**src/rtl/fp_int_wb_queue.sv**
```systemverilog
`default_nettype none
//============================================================================
// Module   : fp_int_wb_queue
// Purpose  : In-order FIFO between the FPU integer-result producers
//            (FCLASS, FEQ/FLT/FLE, FCVT.W[U], FMV.X.W) and the integer
//            register file writeback port. It decouples the single-cycle
//            producers from writeback arbitration stalls.
// Ports    : clk, reset_n (sync, active-low), flush (sync discard)
//            in_valid/in_ready/in_data/in_rd/in_fflags  - producer side
//            out_valid/out_ready/out_data/out_rd/out_fflags - writeback side
//            count - number of stored entries
// Revision : 1.0 - initial release
//============================================================================
module fp_int_wb_queue #(
    parameter int DEPTH = 4,
    parameter int XLEN  = 32
) (
    input  logic                       clk,
    input  logic                       reset_n,
    input  logic                       flush,
    input  logic                       in_valid,
    output logic                       in_ready,
    input  logic [XLEN-1:0]            in_data,
    input  logic [4:0]                 in_rd,
    input  logic [4:0]                 in_fflags,
    output logic                       out_valid,
    input  logic                       out_ready,
    output logic [XLEN-1:0]            out_data,
    output logic [4:0]                 out_rd,
    output logic [4:0]                 out_fflags,
    output logic [$clog2(DEPTH):0]     count
);

    localparam int c_PTR_W = $clog2(DEPTH);
    localparam int c_CNT_W = c_PTR_W + 1;
    localparam logic [c_PTR_W-1:0] c_PTR_ONE  = c_PTR_W'(1);
    localparam logic [c_CNT_W-1:0] c_CNT_ONE  = c_CNT_W'(1);
    localparam logic [c_CNT_W-1:0] c_FULL_CNT = c_CNT_W'(DEPTH);

    logic [XLEN-1:0]    r_data_mem  [DEPTH];
    logic [4:0]         r_rd_mem    [DEPTH];
    logic [4:0]         r_flags_mem [DEPTH];
    logic [c_PTR_W-1:0] r_wr_ptr;
    logic [c_PTR_W-1:0] r_rd_ptr;
    logic [c_CNT_W-1:0] r_count;

    logic w_full;
    logic w_empty;
    logic w_push;
    logic w_store;
    logic w_pop;
    logic w_clear;

    assign w_full  = (r_count == c_FULL_CNT);
    assign w_empty = (r_count == '0);

    // Readiness depends on stored state only; a pop in the same cycle does
    // not free a slot for a push into a full queue.
    assign in_ready  = !w_full;
    assign out_valid = !w_empty;

    assign w_clear = !reset_n || flush;
    assign w_push  = in_valid && in_ready;
    // A write to x0 with no flags has no architectural effect, so the
    // handshake completes but nothing is stored.
    assign w_store = w_push && !((in_rd == 5'd0) && (in_fflags == 5'd0));
    assign w_pop   = out_valid && out_ready;

    // Head fields are gated so an empty queue presents all-zero outputs
    // regardless of stale storage.
    assign out_data   = w_empty ? '0   : r_data_mem[r_rd_ptr];
    assign out_rd     = w_empty ? 5'd0 : r_rd_mem[r_rd_ptr];
    assign out_fflags = w_empty ? 5'd0 : r_flags_mem[r_rd_ptr];
    assign count      = r_count;

    // Storage needs no reset; visibility is controlled by r_count.
    always_ff @(posedge clk) begin
        if (!w_clear && w_store) begin
            r_data_mem[r_wr_ptr]  <= in_data;
            r_rd_mem[r_wr_ptr]    <= in_rd;
            r_flags_mem[r_wr_ptr] <= in_fflags;
        end
    end

    always_ff @(posedge clk) begin
        if (w_clear) begin
            r_wr_ptr <= '0;
            r_rd_ptr <= '0;
            r_count  <= '0;
        end else begin
            // DEPTH is a power of two, so natural overflow wraps the pointers.
            if (w_store) begin
                r_wr_ptr <= r_wr_ptr + c_PTR_ONE;
            end
            if (w_pop) begin
                r_rd_ptr <= r_rd_ptr + c_PTR_ONE;
            end
            case ({w_store, w_pop})
                2'b10:   r_count <= r_count + c_CNT_ONE;
                2'b01:   r_count <= r_count - c_CNT_ONE;
                default: r_count <= r_count;
            endcase
        end
    end

endmodule
`default_nettype wire

```
**config.mk**
```make
export PLATFORM = asap7
export DESIGN_NAME = fp_int_wb_queue
export DESIGN_NICKNAME = d
export VERILOG_FILES = /design/src/rtl/fp_int_wb_queue.sv
export SDC_FILE = /design/constraint.sdc
export NUM_CORES = 1
export LEC_CHECK = 0
export BUFFER_PORTS_ARGS = -buffer_cell BUFx2_ASAP7_75t_R
export CORE_MARGIN = 1
export CORE_UTILIZATION = 54
export CORNER = TC
export CTS_CLUSTER_DIAMETER = 8
export DETAILED_ROUTE_END_ITERATION = 10
export GPL_TIMING_DRIVEN = 0
export PLACE_DENSITY = 0.78
export REMOVE_ABC_BUFFERS = 1
export SLEW_MARGIN = 20
export SYNTH_ARGS = -nofsm -noshare
export SYNTH_HDL_FRONTEND = slang
export SYNTH_SLANG_ARGS = --single-unit
```
**constraint.sdc**
```tcl
# times in ps, capacitances in fF
create_clock -name clk -period 285 [get_ports clk]
set_input_delay 57 -clock clk [delete_from_list [all_inputs] [get_ports clk]]
set_output_delay 57 -clock clk [all_outputs]
set_load 1 [all_outputs]
```
==> results of run 1 <==
## Yosys cell counts, drive strengths merged
master	count
DFFHQN	177
AO21	170
NOR2	169
INV	93
NAND2	87
OA211	85
BUF	71
OA21	47
AND2	4
AND3	4
AND5	4
OR4	3
AND4	2
OAI21	2
OR2	2
OR3	2
XNOR2	2
AOI21	1
NAND3	1
XOR2	1
## worst min-delay path, stage by stage
cell,delay [ps]
BUFx2,15
BUFx2,20
AO21x1,21
## repair_timing
action,CTS,global route
cloned,32,21
setup buffers,46,23
setup endpoints to repair,200,215
pin swaps,17,17
hold buffers,49,1
hold endpoints to repair,153,1
gates resized for setup,205,166
## worst paths after layout
| kind | from | endpoint | slack [ps] | cells after the start |
|---|---|---|---|---|
| worst min register to register | r_rd_ptr[0]$_SDFFE_PP0P_ | register | 71 | 2 |
| worst max-delay path | register | out_data[24] | -100 | 7 |
| worst min-delay path | in_data[2] | r_data_mem[0][2]$_DFFE_PP_ | 12 | 3 |
| worst max register to register | count[0]$_SDFFE_PP0P_ | r_data_mem[3][27]$_DFFE_PP_ | -32 | 10 |
## cell type report
| class | count | area, um^2 | share of cell area (%) |
|---|---|---|---|
| Clock buffer | 23 | 4.972 | 2.942 |
| Clock inverter | 9 | 1.560 | 0.9231 |
| Inverter | 93 | 4.272 | 2.528 |
| Multi-Input combinational cell | 587 | 66.37 | 39.27 |
| Sequential cell | 177 | 51.69 | 30.58 |
| Tap cell | 110 | 3.208 | 1.898 |
| Timing Repair Buffer | 275 | 36.84 | 21.80 |
| Timing Repair inverter | 1 | 0.08748 | 0.05176 |
## per-stage QoR
step           hold slack (ps)  util [%]  power, mW  TNS (ps)  std cells
6_report                 11.70     76.36      2.210     -7156       1275
5_1_grt                  9.124     76.36      2.254     -7953       1275
4_1_cts                 0.1061     70.85      2.142     -6528       1238
3_5_place_dp             63.87     58.20      1.405    -17575       1081
3_3_place_gp             68.06     55.31      1.396    -53118       1059
2_1_floorplan            65.21         -      1.342    -36378        856
## power by group
part,total [mW],switching (mW),internal (mW)
logic,0.473,0.156,0.316
clock network,0.686,0.302,0.385
registers,1.05,0.132,0.919
## sequential cells by signal, summed over array words and instances (netlist names), named ones only
name,cells
count,3
r_data_mem,128
r_flags_mem,20
r_rd_mem,20
r_rd_ptr,2
r_wr_ptr,2
## cell usage in the layout (no fill, tap or decap), drive strengths merged, types with 3 or more instances in the layout
cell type | synthesis | layout
NAND2 | 87 | 87
AO21 | 170 | 170
NOR2 | 169 | 169
DFFHQN | 177 | 177
OA21 | 47 | 47
OA211 | 85 | 85
AND3 | 4 | 4
BUF | 71 | 298
AND5 | 4 | 5
CKINVDC | 0 | 3
AND2 | 4 | 4
INV | 93 | 100
OR4 | 3 | 3
## kinds of logic (layout without fill, tap and decap cells)
kind of cell	count (synthesis)	count (layout)
AOI/OAI and AO/OA	305	305
buffers and inverters	164	401
DFF	177	177
and+or+nand+nor	278	279
xor gates and xnor gates	3	3
## routing by layer
metal | wire (um) | global-route usage (%) | vias up
M5 | 86 | 2.593 | 0
M4 | 370 | 3.314 | 94
M3 | 1637 | 24.80 | 662
M1 | - | - | 3501
M2 | 1095 | 26.86 | 5132
M7 | 0 | 0 | -
M6 | 0 | 0 | 0
==> flow_summary.yaml, run 1 <==
placement:
  post_dp_cell_area_um2: 128.8
  pre_cts_slack_ps: -131.1
  finalWeightedCongestion: 0.5204
  hpwl_mm: 1.299
  io_buffers: 93
synth:
  synth_area_um2: 121.0
  ys_warn_count: 1
  synth_seq_area_share_pct: 42.65
  synth_comb_area_leader: "compound AO/OA/AOI/OAI gates"
  yosys.area_share.simple_pct: 20.89
  ys_ff_latch: 177
  yosysTopAreaCell: "DFFHQNx1"
  syn_inst: 927
  yosys.area.top_type_share_pct: 42.65
  synth_cell_type_count: 25
  synth_xor_area_share_pct: 0.3975
  synth_compound_area_share_pct: 25.60
  synthAdderAreaFrac_pct: 0
  ys_top_cells_by_area: "DFFHQNx1 43%, NOR2x1 12%, OA211x2 8.2%, AO21x1 7.1%, NAND2x1 6.3%"
  syn_avg_cell_area_um2: 0.1306
final_layout:
  drive_gt1_share_pct: 59.31
  antenna_cells: 0
  areaGrowthSynthToFinish_pct: 39.63
  final_area_um2: 169.0
  nets: 1199
  n_fill_cell: 861
setup_path:
  path_delay_family: "buffers and inverters"
  timing.critical_path.mode_cell: "BUFx16f"
  required_ps: 228
  crit_type: "register to primary output"
  end_kind: "primary output"
  cpMaxStageDelayCell: "DFFHQNx3"
  path_max_fanout: 8
  crit_chain: "BUFx16f > BUFx16f > BUFx12f > NAND2x1 > OA211x2 > OA21x2 > BUFx3"
  cp_num_buf_inv: 4
  start_kind: "register"
  max_stage_delay_ps: 80
  arrival_ps: 328
power_and_ir_drop:
  cellPowerDensity_nw_per_um2: 13080
  ir_drop_v: 0.004644
  power_leakage_nw: 203.1
die:
  die_h_um: 16.97
  die_w_um: 16.97
  io_pins: 94
  initial_core_util_pct: 54.68
  core_area_um2: 221.3
  rows: 55
  dieArea_um2: 288.0
cts:
  clock_latency_ps: 86
  cts.sinks: 177
  clockRootBuffer: "BUFx4"
  cts_made_buffers: 17
  cts_tree: "built"
  htreeDepth: 4
  cts_buffer_depth: 2
  cts.reportedPaths.clkPinSlew_ps: 21
flow_run:
  maxCapViolCount: 0
global_routing:
  grt_pass1_vias: 8033
  grt.total_usage_pct: 11.85
  grt_pass1_wl_mm: 4.253
  grt_max_degree: 25
  overflow: 0
routing:
  vias: 9389
  drtIter0Drc: 206
  antenna_left: 0
  routed_wl_mm: 3.189
  avgViaCountPerCell: 7.364
  dr.pass1.iters: 4
  post_drt_wl_per_cell_um: 2.501
  drc_errors: 0
min_path:
  hold_path.class: "primary input to register"
sta:
  finalSetupViolCount: 204
  period_share_pct: 135.1
  fin_skew_ps: 6.964
  rsz0062_at_grt: "yes"
  min_period_ps: 385.1
  tightest_slew_ps: 109.9
  relSlewSlack_pct: 65.65
  finalMaxSlewViolations: 0
  worst_slack_ps: -100.1
  final_hold_viol_count: 0
  fmax_mhz: 2597
outcome:
  status: "complete, but fails checks"
  violations: "negative setup slack"
Note: power is estimated with default switching activity, not from simulation.
==> run 2, diff against run 1 <==
--- a/config.mk
+++ b/config.mk
@@ -14,6 +14,7 @@
 export GPL_TIMING_DRIVEN = 0
 export PLACE_DENSITY = 0.78
 export REMOVE_ABC_BUFFERS = 1
+export SKIP_LAST_GASP = 1
 export SLEW_MARGIN = 20
 export SYNTH_ARGS = -nofsm -noshare
 export SYNTH_HDL_FRONTEND = slang
==> flow_summary.yaml, run 2 (same netlist as run 1, synthesis figures left out) <==
outcome:
  status: "complete, but fails checks"
  violations: "negative setup slack"
setup_path:
  crit_chain: "BUFx6f > BUFx16f > BUFx16f > NAND2x2 > OA211x2 > OA21x2 > BUFx3"
  timing.critical_path.mode_cell: "BUFx16f"
  r2r_setup_slack_ps: -48
  r2r-end: "r_data_mem[3][27]$_DFFE_PP_"
  path_max_fanout: 5
  max_stage_delay_ps: 74
  r2r_cells: 11
  end_kind: "primary output"
  start_kind: "register"
  path_delay_family: "buffers and inverters"
  cpMaxStageDelayCell: "DFFHQNx3"
  required_ps: 228
  arrival_ps: 326
  crit_type: "register to primary output"
  cp_num_buf_inv: 4
  r2r_start: "count[1]$_SDFFE_PP0P_"
final_layout:
  nets: 1195
  final_common_cell: "DFFHQNx1"
  n_fill_cell: 885
  drive_gt1_share_pct: 59.26
  areaGrowthSynthToFinish_pct: 38.93
  final_cell_mix: "173 x DFFHQNx1, 148 x NOR2x2, 128 x BUFx2"
  max_flop_register: "r_data_mem"
  final_area_um2: 168.2
  largest_reg_flops: 128
  antenna_cells: 0
  reg_top3: "r_data_mem x128, r_flags_mem x20, r_rd_mem x20"
die:
  die_h_um: 16.97
  initial_core_util_pct: 54.68
  io_pins: 94
  dieArea_um2: 288.0
  core_area_um2: 221.3
  die_w_um: 16.97
  rows: 55
global_routing:
  grt_pass1_vias: 8053
  grt_max_degree: 25
  overflow: 0
  grt_pass1_wl_mm: 4.233
  grt.total_usage_pct: 11.78
placement:
  io_buffers: 93
  hpwl_mm: 1.299
  post_dp_cell_area_um2: 128.8
  pre_cts_slack_ps: -131.1
  finalWeightedCongestion: 0.5204
flow_run:
  maxCapViolCount: 0
routing:
  routed_wl_mm: 3.168
  wl_m3_mm: 1.640
  dr.pass1.iters: 4
  antenna_left: 0
  wl_m4_um: 356
  highest_layer: "M5"
  avgViaCountPerCell: 7.411
  vias: 9419
  drc_errors: 0
  wirelength_m2_mm: 1.095
  drtIter0Drc: 187
  post_drt_wl_per_cell_um: 2.493
min_path:
  hold_path.class: "primary input to register"
  min-delay-start: "in_data[11]"
  min_delay_worst_endpoint: "r_data_mem[0][11]$_DFFE_PP_"
  hold-path-cell-count: 3
power_and_ir_drop:
  p_comb_share_pct: 21.3
  switchingPower_uw: 591.6
  power_mw: 2.210
  ir_drop_v: 0.005278
  p_int_mw: 1.618
  clockPowerShare_pct: 31.1
  p_seq_share_pct: 47.6
  power_leakage_nw: 200.5
  cellPowerDensity_nw_per_um2: 13140
  swShare_pct: 26.77
cts:
  cts.sinks: 177
  cts_buffer_depth: 2
  clockRootBuffer: "BUFx4"
  clock_latency_ps: 87
  cts_tree: "built"
  cts_made_buffers: 17
  htreeDepth: 4
  cts.reportedPaths.clkPinSlew_ps: 20
sta:
  relSlewSlack_pct: 62.61
  tightest_slew_ps: 119.6
  worst_slack_ps: -98.11
  min_period_ps: 383.1
  fin_skew_ps: 7.094
  final_hold_viol_count: 0
  finalSetupViolCount: 211
  finalMaxSlewViolations: 0
  rsz0062_at_grt: "yes"
  period_share_pct: 134.4
  fmax_mhz: 2610
  whs_ps: 11.58
-- run 2: cell count changes in the layout (fill, tap and decap cells not counted), moves of 2 or more --
cell,before,now
NOR2x2,142,148
BUFx6f,34,31
BUFx3,43,36
NAND2x1,71,78
BUFx4,2,5
NAND2x2,16,9
BUFx12f,49,47
BUFx2,122,128
NOR2x1,27,21
-- run 2: through the flow --
stage	cells	setup TNS (ps)	utilization (%)
detailed placement	1081	-17575	58.20
global placement	1059	-53118	55.31
finish	1271	-9022	75.98
floorplan	856	-36378	-
CTS	1238	-6564	70.71
global route	1271	-10422	75.98
-- run 2: worst max path at each step --
stage / slack (ps) / cells after the start / from / end
2_1_floorplan: -473 / 2 / register / out_data[0]
3_3_place_gp: -612 / 3 / register / out_data[3]
3_5_place_dp: -131 / 4 / register / out_rd[3]
4_1_cts: -94 / 7 / register / out_data[3]
5_1_grt: -108 / 7 / register / out_data[24]
6_report: -98 / 7 / register / out_data[4]
-- run 2: tightest hold or removal path, stage by stage --
cell and delay [ps]:
BUFx2 15, BUFx2 20, AO21x1 21
-- run 2: layer usage --
metal / vias to the layer above / track usage [%]
M1: 3492 / -
M2: 5170 / 26.71
M3: 666 / 24.44
M4: 91 / 3.396
M5: 0 / 2.749
M6: 0 / 0
M7: - / 0
-- run 2: power groups by stage --
stage          clock, mW  sequential [mW]  combinational [mW]
5_1_grt            0.707             1.06               0.490
4_1_cts            0.684             1.03               0.427
2_1_floorplan          0             1.03               0.314
3_5_place_dp           0             1.03               0.370
3_3_place_gp           0             1.03               0.363
6_report           0.688             1.05               0.471
-- run 2: final cells by class --
type | instances | area [um^2] | share of cell area [%]
clock buffer | 23 | 4.972 | 2.957
multi-input combinational | 587 | 66.44 | 39.51
inverter | 93 | 4.257 | 2.532
tap | 110 | 3.208 | 1.908
sequential | 177 | 51.70 | 30.75
timing repair inverter | 1 | 0.1166 | 0.06937
timing repair buffer | 271 | 35.90 | 21.35
clock inverter | 9 | 1.560 | 0.9278
-- run 2: what timing repair did --
item                       in CTS  in global routing
pin swaps                      15                 17
setup buffers                  46                 20
hold buffers                   49                  1
cloned                         32                 20
gates resized for setup       192                163
hold endpoints to repair      153                  1
setup endpoints to repair     200                214
==> run 3, diff against run 2 <==
--- a/config.mk
+++ b/config.mk
@@ -12,7 +12,7 @@
 export CTS_CLUSTER_DIAMETER = 8
 export DETAILED_ROUTE_END_ITERATION = 10
 export GPL_TIMING_DRIVEN = 0
-export PLACE_DENSITY = 0.78
+export PLACE_DENSITY_LB_ADDON = 0.1
 export REMOVE_ABC_BUFFERS = 1
 export SKIP_LAST_GASP = 1
 export SLEW_MARGIN = 20
==> flow_summary.yaml, run 3 (same netlist as run 1, synthesis figures left out) <==
outcome:
  status: "complete, but fails checks"
  violations: "negative setup slack"
routing:
  post_drt_wl_per_cell_um: 2.309
  vias: 9048
  drtIter0Drc: 221
  avgViaCountPerCell: 7.192
  dr.pass1.iters: 4
  routed_wl_mm: 2.905
  antenna_left: 0
  drc_errors: 0
final_layout:
  final_cell_mix: "174 x DFFHQNx1, 150 x NOR2x2, 107 x BUFx2"
  nets: 1184
  drive_gt1_share_pct: 60.10
  areaGrowthSynthToFinish_pct: 38.89
  largest_reg_flops: 128
  max_flop_register: "r_data_mem"
  n_fill_cell: 1005
  antenna_cells: 0
  final_core_util_pct: 75.95
  final_common_cell: "DFFHQNx1"
  reg_top3: "r_data_mem x128, r_flags_mem x20, r_rd_mem x20"
global_routing:
  overflow: 0
  grt_pass1_vias: 8007
  grt.total_usage_pct: 11.36
  grt_max_degree: 23
  grt_pass1_wl_mm: 4.085
setup_path:
  arrival_ps: 327
  critical_path_cell_count: 6
  required_ps: 228
  end_kind: "primary output"
  r2r_cells: 9
  crit_chain: "BUFx16f > BUFx16f > BUFx12f > OA211x2 > OA21x2 > BUFx3"
  crit_type: "register to primary output"
  path_max_fanout: 8
  timing.critical_path.mode_cell: "BUFx16f"
  cp_num_buf_inv: 4
  cpMaxStageDelayCell: "DFFHQNx3"
  max_stage_delay_ps: 79
  start_kind: "register"
  path_delay_family: "buffers and inverters"
power_and_ir_drop:
  power_leakage_nw: 202.4
  cellPowerDensity_nw_per_um2: 13190
  ir_drop_v: 0.005579
  power_mw: 2.217
die:
  die_h_um: 16.97
  rows: 55
  initial_core_util_pct: 54.68
  io_pins: 94
  core_area_um2: 221.3
  die_w_um: 16.97
  dieArea_um2: 288.0
cts:
  htreeDepth: 4
  clock_latency_ps: 86
  cts.reportedPaths.clkPinSlew_ps: 18
  cts_buffer_depth: 2
  cts.sinks: 177
  cts_made_buffers: 17
  clockRootBuffer: "BUFx4"
  cts_tree: "built"
placement:
  hpwl_mm: 1.277
  finalWeightedCongestion: 0.5299
  io_buffers: 93
sta:
  finalMaxSlewViolations: 0
  relSlewSlack_pct: 71.24
  rsz0062_at_grt: "yes"
  fmax_mhz: 2602
  period_share_pct: 134.9
  fin_skew_ps: 6.781
  worst_slack_ps: -99.38
  tightest_slew_ps: 92.04
  min_period_ps: 384.4
  fin_setup_tns_ps: -7273
  finalSetupViolCount: 211
  final_hold_viol_count: 0
min_path:
  hold-path-cell-count: 3
  hold_path.class: "primary input to register"
flow_run:
  maxCapViolCount: 0
run 3: cell types whose count changed in the layout (fill, tap and decap cells not counted), moves of 3 or more:
cell,before,now
BUFx12f,47,51
BUFx2,128,107
BUFx3,36,46
BUFx4f,8,11
BUFx6f,31,27
NAND2x1,78,62
NAND2x2,9,25
run 3: worst paths after layout:
path	startpoint	end	slack, ps
setup / recovery	register	out_data[28]	-99
hold / removal	in_data[0]	r_data_mem[3][0]$_DFFE_PP_	12
setup reg to reg	count[0]$_SDFFE_PP0P_	r_data_mem[1][12]$_DFFE_PP_	-37
hold reg to reg	r_rd_ptr[0]$_SDFFE_PP0P_	register	69
run 3: metrics by stage:
stage          instances  instance area, um^2  hold WS, ps  setup WS, ps
2_1_floorplan        856                112.4        65.21        -472.8
3_3_place_gp        1059                122.4        68.40        -619.1
3_5_place_dp        1081                128.7        64.14        -133.2
4_1_cts             1236                156.8       0.2410        -90.65
5_1_grt             1258                168.1        5.948        -109.5
6_report            1258                168.1        11.69        -99.38
run 3: final cells by class:
class / instances / area (um^2) / share of cell area (%)
Timing Repair Buffer: 261 / 35.76 / 21.28
Timing Repair inverter: 1 / 0.05832 / 0.03470
Clock buffer: 23 / 5.205 / 3.097
Clock inverter: 7 / 0.6853 / 0.4077
Inverter: 93 / 4.418 / 2.628
Multi-Input combinational cell: 586 / 67.07 / 39.90
Sequential cell: 177 / 51.69 / 30.75
Tap cell: 110 / 3.208 / 1.908
run 3: per-layer routing:
| metal | vias to the layer above | GRT usage, % | wire length, um |
|---|---|---|---|
| M3 | 533 | 23.04 | 1451 |
| M4 | 77 | 3.176 | 298 |
| M2 | 4973 | 26.81 | 1093 |
| M6 | 0 | 0 | 0 |
| M7 | - | 0 | 0 |
| M5 | 0 | 2.293 | 61 |
| M1 | 3465 | - | - |
run 3: what timing repair did:
item	4_1_cts	5_1_grt
hold endpoints to repair	152	4
setup endpoints to repair	199	211
gates cloned	38	13
gates resized for setup	195	167
pin swaps	21	46
hold buffers	42	1
setup buffers	46	12
run 3: worst min-delay path: stages:
cell	delay, ps
BUFx2	15
BUFx2	20
AO21x1	20
run 3: where the power goes:
| part | total, mW | switching (mW) | internal (mW) |
|---|---|---|---|
| combinational | 0.472 | 0.149 | 0.322 |
| sequential | 1.06 | 0.137 | 0.920 |
| clock | 0.688 | 0.288 | 0.400 |
